[config.mk]
export PLATFORM = asap7
export DESIGN_NAME = alu_result_fifo
export DESIGN_NICKNAME = d
export VERILOG_FILES = /design/src/rtl/alu_result_fifo.sv
export SDC_FILE = /design/constraint.sdc
export NUM_CORES = 1
export LEC_CHECK = 0
export BUFFER_PORTS_ARGS = -buffer_cell BUFx3_ASAP7_75t_R
export CAP_MARGIN = 5
export CORE_UTILIZATION = 50
export CORNER = TC
export DETAILED_ROUTE_END_ITERATION = 7
export PLACE_DENSITY = 0.88
export SLEW_MARGIN = 25
export SYNTH_ARGS = -nofsm -noshare
export SYNTH_HDL_FRONTEND = slang
export SYNTH_SLANG_ARGS = --single-unit
[constraint.sdc]
# times in ps, capacitances in fF
create_clock -name clk -period 270 [get_ports clk]
set_input_delay 27 -clock clk [delete_from_list [all_inputs] [get_ports clk]]
set_output_delay 27 -clock clk [all_outputs]
set_load 2 [all_outputs]
[src/rtl/alu_result_fifo.sv]
// alu_result_fifo: capture stage for the 3-bit ALU result {cout, y}.
// Each push/pop pin strobe is synchronised and edge-detected into a one-cycle
// pulse. Accepted words are queued in a small FIFO and shown at the head.
//
// Optional feature: define ALU_FIFO_CHECKSUM_EN to build a running sum of
// every accepted pushed word on sum_out. Without it, sum_out is tied to 0.
//
// Ports:
//   clk, rst    clock, asynchronous active-high reset
//   ena         block enable; low freezes FIFO state (strobe path keeps running)
//   y_in        ALU result Y[2:0]
//   cout_in     ALU carry out
//   push_req    push strobe pin (asynchronous level)
//   pop_req     pop strobe pin (asynchronous level)
//   head_data   word at the FIFO head, 0 when empty
//   head_valid  FIFO not empty
//   count       occupancy 0..DEPTH
//   full/empty  decoded from count
//   overflow    sticky: a push was dropped while full
//   sum_out     checksum of accepted pushes (0 when feature not built)
module alu_result_fifo #(
    parameter int unsigned DATA_W      = 4,
    parameter int unsigned DEPTH       = 4,
    parameter int unsigned SYNC_STAGES = 2
) (
    input  logic                       clk,
    input  logic                       rst,
    input  logic                       ena,
    input  logic [2:0]                 y_in,
    input  logic                       cout_in,
    input  logic                       push_req,
    input  logic                       pop_req,
    output logic [DATA_W-1:0]          head_data,
    output logic                       head_valid,
    output logic [$clog2(DEPTH):0]     count,
    output logic                       full,
    output logic                       empty,
    output logic                       overflow,
    output logic [DATA_W+1:0]          sum_out
);

    localparam int unsigned AW = $clog2(DEPTH);
    localparam int unsigned CW = AW + 1;
    localparam int unsigned SW = DATA_W + 2;

    // Strobe synchronisers and rising-edge detectors
    logic [SYNC_STAGES-1:0] push_sync_q;
    logic [SYNC_STAGES-1:0] pop_sync_q;
    logic                   push_prev_q;
    logic                   pop_prev_q;
    logic                   push_pulse;
    logic                   pop_pulse;

    always_ff @(posedge clk or posedge rst) begin
        if (rst) begin
            push_sync_q <= '0;
            pop_sync_q  <= '0;
            push_prev_q <= 1'b0;
            pop_prev_q  <= 1'b0;
        end else begin
            push_sync_q <= {push_sync_q[SYNC_STAGES-2:0], push_req};
            pop_sync_q  <= {pop_sync_q[SYNC_STAGES-2:0], pop_req};
            push_prev_q <= push_sync_q[SYNC_STAGES-1];
            pop_prev_q  <= pop_sync_q[SYNC_STAGES-1];
        end
    end

    assign push_pulse = push_sync_q[SYNC_STAGES-1] & ~push_prev_q;
    assign pop_pulse  = pop_sync_q[SYNC_STAGES-1] & ~pop_prev_q;

    // FIFO state
    logic [DATA_W-1:0] mem_q [DEPTH];
    logic [AW-1:0]     wr_ptr_q, wr_ptr_d;
    logic [AW-1:0]     rd_ptr_q, rd_ptr_d;
    logic [CW-1:0]     count_q, count_d;
    logic              overflow_q, overflow_d;
    logic              push_acc;
    logic              pop_acc;
    logic [DATA_W-1:0] wdata;

    assign wdata = DATA_W'({cout_in, y_in});
    assign empty = (count_q == '0);
    assign full  = (count_q == CW'(DEPTH));

    // Pop needs data; a push into a full FIFO is only legal if a pop frees a slot
    assign pop_acc  = ena & pop_pulse & ~empty;
    assign push_acc = ena & push_pulse & (~full | pop_acc);

    // Next-state for pointers, count and sticky overflow
    always_comb begin
        wr_ptr_d   = wr_ptr_q;
        rd_ptr_d   = rd_ptr_q;
        count_d    = count_q;
        overflow_d = overflow_q;
        if (push_acc) begin
            wr_ptr_d = wr_ptr_q + AW'(1);
        end
        if (pop_acc) begin
            rd_ptr_d = rd_ptr_q + AW'(1);
        end
        case ({push_acc, pop_acc})
            2'b10:   count_d = count_q + CW'(1);
            2'b01:   count_d = count_q - CW'(1);
            default: count_d = count_q;
        endcase
        if (ena && push_pulse && !push_acc) begin
            overflow_d = 1'b1;
        end
    end

    always_ff @(posedge clk or posedge rst) begin
        if (rst) begin
            wr_ptr_q   <= '0;
            rd_ptr_q   <= '0;
            count_q    <= '0;
            overflow_q <= 1'b0;
        end else begin
            wr_ptr_q   <= wr_ptr_d;
            rd_ptr_q   <= rd_ptr_d;
            count_q    <= count_d;
            overflow_q <= overflow_d;
        end
    end

    // Storage is not reset; head_data is masked while empty
    always_ff @(posedge clk) begin
        if (push_acc) begin
            mem_q[wr_ptr_q] <= wdata;
        end
    end

    assign head_data  = empty ? '0 : mem_q[rd_ptr_q];
    assign head_valid = ~empty;
    assign count      = count_q;
    assign overflow   = overflow_q;

`ifdef ALU_FIFO_CHECKSUM_EN
    // Running sum of accepted pushes, wraps modulo 2^SW
    logic [SW-1:0] sum_q, sum_d;

    always_comb begin
        sum_d = sum_q;
        if (push_acc) begin
            sum_d = sum_q + SW'(wdata);
        end
    end

    always_ff @(posedge clk or posedge rst) begin
        if (rst) begin
            sum_q <= '0;
        end else begin
            sum_q <= sum_d;
        end
    end

    assign sum_out = sum_q;
`else
    assign sum_out = '0;
`endif

endmodule

==> impl_summary.txt, run 1 <==
----------------------------------------------------
[Run status]
  Run status ... completed

[Placed design]
  Placed instance area ... 23.7 µm²
  Number of placed cells counting well taps ... 225
  Detail Placement HPWL ... around 260 µm
  Placer's final routability congestion estimate ... 0.512
  Count of input and output buffers ... 19

[Die]
  Site Rows ... 23
  Count of boundary I/O pins ... 26
  Initial cell density of the core ... a little over half
  Core Footprint ... roughly 40 µm²
  Area of the die ... a little over 70 µm²
  Die height ... roughly 8.4 µm
  Die Width ... ~8.4 µm

[Setup path]
  Register-to-register path setup slack ... 10 ps
  Critical Path Stages ... 5
  CP bufs+invs ... 2
  Required time at the worst-slack endpoint ... about 240 ps
  Critical Path End ... head_data[3]
  Cells along the critical path ... BUFx6f, NAND2x1, OA211x2, OA21x2, BUFx3
  Sort of element at the end of the critical path ... output pin
  Data arrival time at the worst-slack endpoint ... 235 ps
  Depth of the worst register-to-register path ... 6
  Type of origin of the critical path ... register
  Maximum net fanout on the critical path ... 18
  Startpoint of the lowest-slack register-to-register path ... count[0]
  Cell family with the largest share of critical-path delay ... flip-flops
  Delay of the slowest critical-path stage ... ~63 ps
  Critical-path cell with the highest stage delay ... DFFASRHQNx1
  Worst setup path startpoint ... rd_ptr_q[0]
  Capture instance of the worst register-to-register path ... count[1]
  Setup CP Type ... register to output pin

[Synthesis]
  Part of the Yosys area used for sequential elements ... 48.3%
  Count of different cell masters after synthesis ... 25
  Fraction of post-synthesis cell area in the top cell type by area ... about 26%
  Synth Instances ... 152
  Top FF cell, synth ... DFFHQNx1
  Syn. warnings ... 1
  Average footprint of a synthesized cell ... 0.136 µm²
  Post-synth ARST share ... 46.7%
  Cell types occupying the most area after synthesis ... DFFASRHQNx1 26%, DFFHQNx1 23%, NAND2x1 11%, OA21x2 9.9%, OA211x2 5.1%
  Total standard cell area after synthesis ... 20.6 µm²
  Post-synth top cells ... 25 x NAND2x1, 21 x INVx1, 20 x OA21x2, 16 x DFFHQNx1, 14 x DFFASRHQNx1
  Number of synthesized register bits ... 30
  Most repeated cell in the gate-level netlist after synthesis ... NAND2x1
  Leading area contributor after synthesis ... DFFASRHQNx1

[Layout]
  Number of inserted filler cells in the final layout ... about 200
  Number of antenna diodes ... 0
  Final instance area ... 25.4 µm²
  Share of post-route cells with drive strength above 1 ... between 40% and 50%
  Non-filler instance count after layout ... approximately 240
  Layout Area Growth over Synthesis ... 22.9%
  Multi-input logic area ... about 8.6 µm²
  Footprint of the flip-flops and latches ... ~10 µm²
  Net count reported at finish ... ~200

[CTS]
  Worst-Skew Late Latency ... 50 ps
  Root cell of the clock tree ... BUFx2
  Setup fix buffers added after clock tree synthesis ... 0
  Clock-pin slew reported for the worst setup and hold paths after clock tree synthesis ... 29 ps
  Clock sink count ... 30
  Number of buffers inserted during clock tree synthesis ... 5
  Clock tree from TritonCTS ... done
  CTS HTree Levels ... 2
  Maximum buffer depth of the clock tree ... 2

[Global routing]
  First-pass GRT wire length ... 579 µm
  Largest net degree at the start of global routing ... 19
  Overflow left after global routing ... 0
  Vias in the first global route ... 1325
  Overall track demand over capacity in global routing ... 6.64%

[Worst hold path]
  Path class of the lowest-slack min-delay path ... input pin to register

[Pwr]
  Lkg Pwr ... 18.6 nW
  Power density normalized to cell area ... 26200 nW/µm²
  Internal power component ... 0.000449 W
  Maximum VDD drop ... about 6.6 mV
  Register share of total power ... 38.6%
  Switching part of the total power ... 32.4%
  Switch Pwr ... ~0.00021 W
  Clock Power Share ... 14.9%
  Logic pwr share ... ~47%

[Flow run]
  Number of maximum-capacitance constraint violations ... 0

[Routing]
  Post-detailed-route count of antenna-violating nets ... 0
  Vias per inst ... 5.73
  Number of vias in the routed layout ... 1386
  Number of remaining DRC errors ... 0
  Post-detailed-routing wire length ... 339 µm
  First drt pass iteration count ... 3
  Initial DRC Count ... between 60 and 70
  Average wire length per cell after detail routing ... between 1 and 1.5 µm

[STA]
  Setup clock skew after layout ... 4.99 ps
  Final worst path period need ... about 260 ps
  Crit share post-route ... between 90% and 100%
  Relative slew slack ... 63.8%
  Fmax ... ~3800 MHz
  Unrepaired setup endpoints after global routing ... true
  # setup viols final ... 0
  Fin. Hold Viols ... 0
  Pins Over Slew Limit ... 0
  Worst-margin pin slew ... roughly 120 ps

----------------------------------------------------
## layer usage
metal / vias up / track usage [%] / wire, µm
M7: - / 0 / 0
M6: 0 / 0 / 0
M5: 0 / 3.65 / 23
M4: 26 / 3.06 / 26
M3: 71 / 12.7 / 165
M2: 738 / 13.5 / 123
M1: 551 / - / -
## flip-flops by register name, indices dropped and copies added (netlist names)
name	cells
pop_prev_q	1
push_sync_q	2
pop_sync_q	2
count	3
wr_ptr_q	2
overflow	1
rd_ptr_q	2
mem_q	16
push_prev_q	1
## area by class of cell
type,count,share of cell area (%)
tie,20,3.45
clock buffer,8,3.51
tap,46,5.29
sequential,30,39.3
multi-input combinational,85,34.0
inverter,22,3.97
timing repair buffer,31,10.4
## worst reg2reg max path: stages (launching register included)
cell,delay [ps]
DFFASRHQNx1,64
BUFx3,27
AND3x1,25
OR3x2,48
OR4x1,49
OAI21x1,11
OR2x2,23
## through the flow
step           util, %  hold WS (ps)  total power (W)  worst slack, ps  TNS (ps)
2_1_floorplan        -          16.6         0.000491             6.65         0
3_3_place_gp      59.8          31.1         0.000557             12.8         0
5_1_grt           64.1          2.79         0.000687            -1.49     -1.49
3_5_place_dp      59.8          31.1         0.000563             9.66         0
4_1_cts           63.8          5.99         0.000662             1.10         0
6_report          64.1          7.76         0.000664             7.85         0
## power groups by stage
stage	sequential (W)	combinational, W	clock, W
final	0.000256	0.000309	0.0000989
after global routing	0.000260	0.000324	0.000104
after CTS	0.000256	0.000307	0.0000997
after detailed placement	0.000260	0.000303	0
after global placement	0.000259	0.000298	0
after floorplan	0.000257	0.000234	0
## placed cells by master (no fill, tap or decap), drive strengths merged
cell and count:
BUF 39, NAND2 25, INV 22, OA21 20
DFFHQN 16, DFFASRHQN 14, TIEHI 14, OA211 9
OR4 7, TIELO 6, AND2 4, AND3 3
NOR2 3, XNOR2 3, OAI21 2, AO21 2
OR3 2, NAND3 1, AND4 1, AO32 1
XOR2 1, OR2 1
## how the worst min path moves through the flow
stage             start        endpoint  slack (ps)  cells after the start
3_3_place_gp   push_req  push_sync_q[0]          31                      1
6_report        pop_req   pop_sync_q[0]           8                      3
4_1_cts        push_req  push_sync_q[0]           6                      3
2_1_floorplan   pop_req   pop_sync_q[0]          17                      0
5_1_grt         pop_req   pop_sync_q[0]           3                      3
3_5_place_dp   push_req  push_sync_q[0]          31                      1
## logic make-up after synthesis
logic type                after synthesis  synth area share [%]
other                                   2                 0.424
buffers and inverters                  35                  9.68
AOI/OAI and AO/OA                      34                  17.5
and+or+nand+nor                        47                  20.9
DFF                                    30                  48.3
xor gates and xnor gates                4                  3.11
## what timing repair did
action                                  CTS  global route
hold endpoints to repair                 27             0
hold buffers                              9             0
endpoints found under the setup margin    3            13
resized for setup                         1             8
Note: power is estimated with default switching activity, not from simulation.
==> inputs of run 2 (changes only) <==
Settings changed: CORE_UTILIZATION 50 to 30, PLACE_DENSITY 0.88 to 0.63.
==> impl_summary.txt, run 2 (synthesis gave the netlist of run 1 again) <==
----------------------------------------------------
[Global routing]
  Overflow left after global routing ... 0
  Largest net degree at the start of global routing ... 19
  Overall track demand over capacity in global routing ... 4.38%
  Vias in the first global route ... 1290
  First-pass GRT wire length ... 591 µm

[Die]
  Die height ... 10.3 µm
  Area of the die ... between 100 and 150 µm²
  Initial cell density of the core ... ~31%
  Site Rows ... 30
  Core Footprint ... approximately 67 µm²
  Die Width ... 10.3 µm
  Count of boundary I/O pins ... 26

[Run status]
  Run status ... completed

[Layout]
  Net count reported at finish ... between 200 and 250
  Commonest non-fill, non-tap cells in the layout ... 28 x BUFx3, 25 x NAND2x1, 20 x INVx1, 20 x OA21x2, 16 x DFFHQNx1
  Layout Area Growth over Synthesis ... 27.4%
  Share of post-route cells with drive strength above 1 ... between 40% and 50%
  Number of antenna diodes ... 0
  Most frequent standard cell in the layout excluding fill and tap cells ... BUFx3
  Register containing the most flip-flops in the final layout ... mem_q
  Max FFs per register ... 16

[CTS]
  Clock tree from TritonCTS ... done
  Clock sink count ... 30
  Worst-Skew Late Latency ... 50 ps
  Root cell of the clock tree ... BUFx2
  Maximum buffer depth of the clock tree ... 2
  Clock-pin slew reported for the worst setup and hold paths after clock tree synthesis ... 30 ps
  Number of buffers inserted during clock tree synthesis ... 5
  CTS HTree Levels ... 2

[Setup path]
  Setup CP Type ... register to output pin
  Sort of element at the end of the critical path ... output pin
  Register-to-register path setup slack ... about 8.5 ps
  Capture instance of the worst register-to-register path ... mem_q[0][3]
  Data arrival time at the worst-slack endpoint ... 236 ps
  Startpoint of the lowest-slack register-to-register path ... count[0]
  Depth of the worst register-to-register path ... 5
  Maximum net fanout on the critical path ... 18
  Required time at the worst-slack endpoint ... 243 ps
  Type of origin of the critical path ... register

[Routing]
  Post-detailed-route count of antenna-violating nets ... 0
  Number of remaining DRC errors ... 0
  Average wire length per cell after detail routing ... around 1.3 µm
  First drt pass iteration count ... 2
  Initial DRC Count ... 24
  Post-detailed-routing wire length ... between 300 and 400 µm
  Vias per inst ... 5.27
  Number of vias in the routed layout ... 1387

[Pwr]
  Power density normalized to cell area ... 25700 nW/µm²
  Lkg Pwr ... approximately 19 nW
  Switching part of the total power ... 32.3%
  Internal power component ... 0.000457 W
  Total power of the final layout ... 0.000675 W
  Switch Pwr ... 0.000218 W
  Maximum VDD drop ... approximately 4.5 mV
  Logic pwr share ... about 49%
  Clock Power Share ... 14.1%
  Register share of total power ... approximately 38%

[STA]
  Fmax ... 3800 MHz
  Unrepaired setup endpoints after global routing ... true
  # setup viols final ... 0
  Crit share post-route ... 97.6%
  Final setup margin ... 6.56 ps
  Pins Over Slew Limit ... 0
  Worst-margin pin slew ... ~110 ps
  Total negative setup slack ... 0 ps
  Relative slew slack ... 64.1%
  Setup clock skew after layout ... 3.88 ps
  Final worst path period need ... 263 ps
  Fin. Hold Viols ... 0

[Worst hold path]
  Hold-critical path depth ... 3
  Path class of the lowest-slack min-delay path ... input pin to register
  Startpoint of the tightest hold check path ... pop_req
  End of the worst hold path ... pop_sync_q[0]

[Placed design]
  Placer's final routability congestion estimate ... 0.542
  Count of input and output buffers ... 19
  Worst slack, placed ... around 8.5 ps
  Detail Placement HPWL ... 256 µm

[Flow run]
  Number of maximum-capacitance constraint violations ... 0

----------------------------------------------------
==> run 2: power by group through the flow <==
stage / clock network [W] / logic, W / registers [W]
4_1_cts: 0.0000967 / 0.000325 / 0.000253
3_5_place_dp: 0 / 0.000308 / 0.000260
5_1_grt: 0.000100 / 0.000343 / 0.000256
3_3_place_gp: 0 / 0.000307 / 0.000260
6_report: 0.0000949 / 0.000327 / 0.000253
2_1_floorplan: 0 / 0.000234 / 0.000257
==> run 2: through the flow <==
stage / area [µm²] / hold WS (ps) / cells / util, %
floorplan: 21.4 / 16.6 / 170 / -
global placement: 24.3 / 31.1 / 242 / 36.4
detailed placement: 24.3 / 31.1 / 242 / 36.4
CTS: 26.1 / 4.11 / 262 / 39.0
global route: 26.3 / 4.65 / 263 / 39.3
finish: 26.3 / 6.76 / 263 / 39.3
==> run 2: worst max-delay path, stage by stage (launching register included) <==
cell and delay [ps]:
DFFASRHQNx1 63, BUFx6f 28, NAND2x1 11, OA211x2 35
OA21x2 25, BUFx3 19
==> run 2: how the worst max path moves through the flow <==
stage / start / end / slack (ps) / depth (start not counted)
floorplan: count[0] / mem_q[3][0] / 7 / 6
global placement: count[0] / mem_q[1][2] / 10 / 5
detailed placement: count[0] / mem_q[1][1] / 9 / 5
CTS: rd_ptr_q[0] / head_data[2] / 2 / 5
global route: rd_ptr_q[0] / head_data[2] / -4 / 5
finish: rd_ptr_q[0] / head_data[2] / 7 / 5
==> run 2: what timing repair did <==
item,4_1_cts,5_1_grt
gates resized for setup,3,5
endpoints found under the setup margin,4,13
setup buffers,3,1
hold buffers,9,0
endpoints found under the hold margin,32,0
==> run 2: layout make-up <==
type                       count  area [µm²]
inverter                      22       0.991
sequential                    30        9.97
tap                           60        1.75
multi-input combinational     85        8.63
fill                         344        40.6
timing repair buffer          38        3.25
tie                           20       0.875
clock buffer                   8       0.816
==> run 2: per-layer routing <==
layer / routed length [µm] / track usage [%]
M3: 185 / 8.73
M2: 123 / 8.58
M7: 0 / 0
M4: 23 / 1.83
M6: 0 / 0
M5: 19 / 2.34
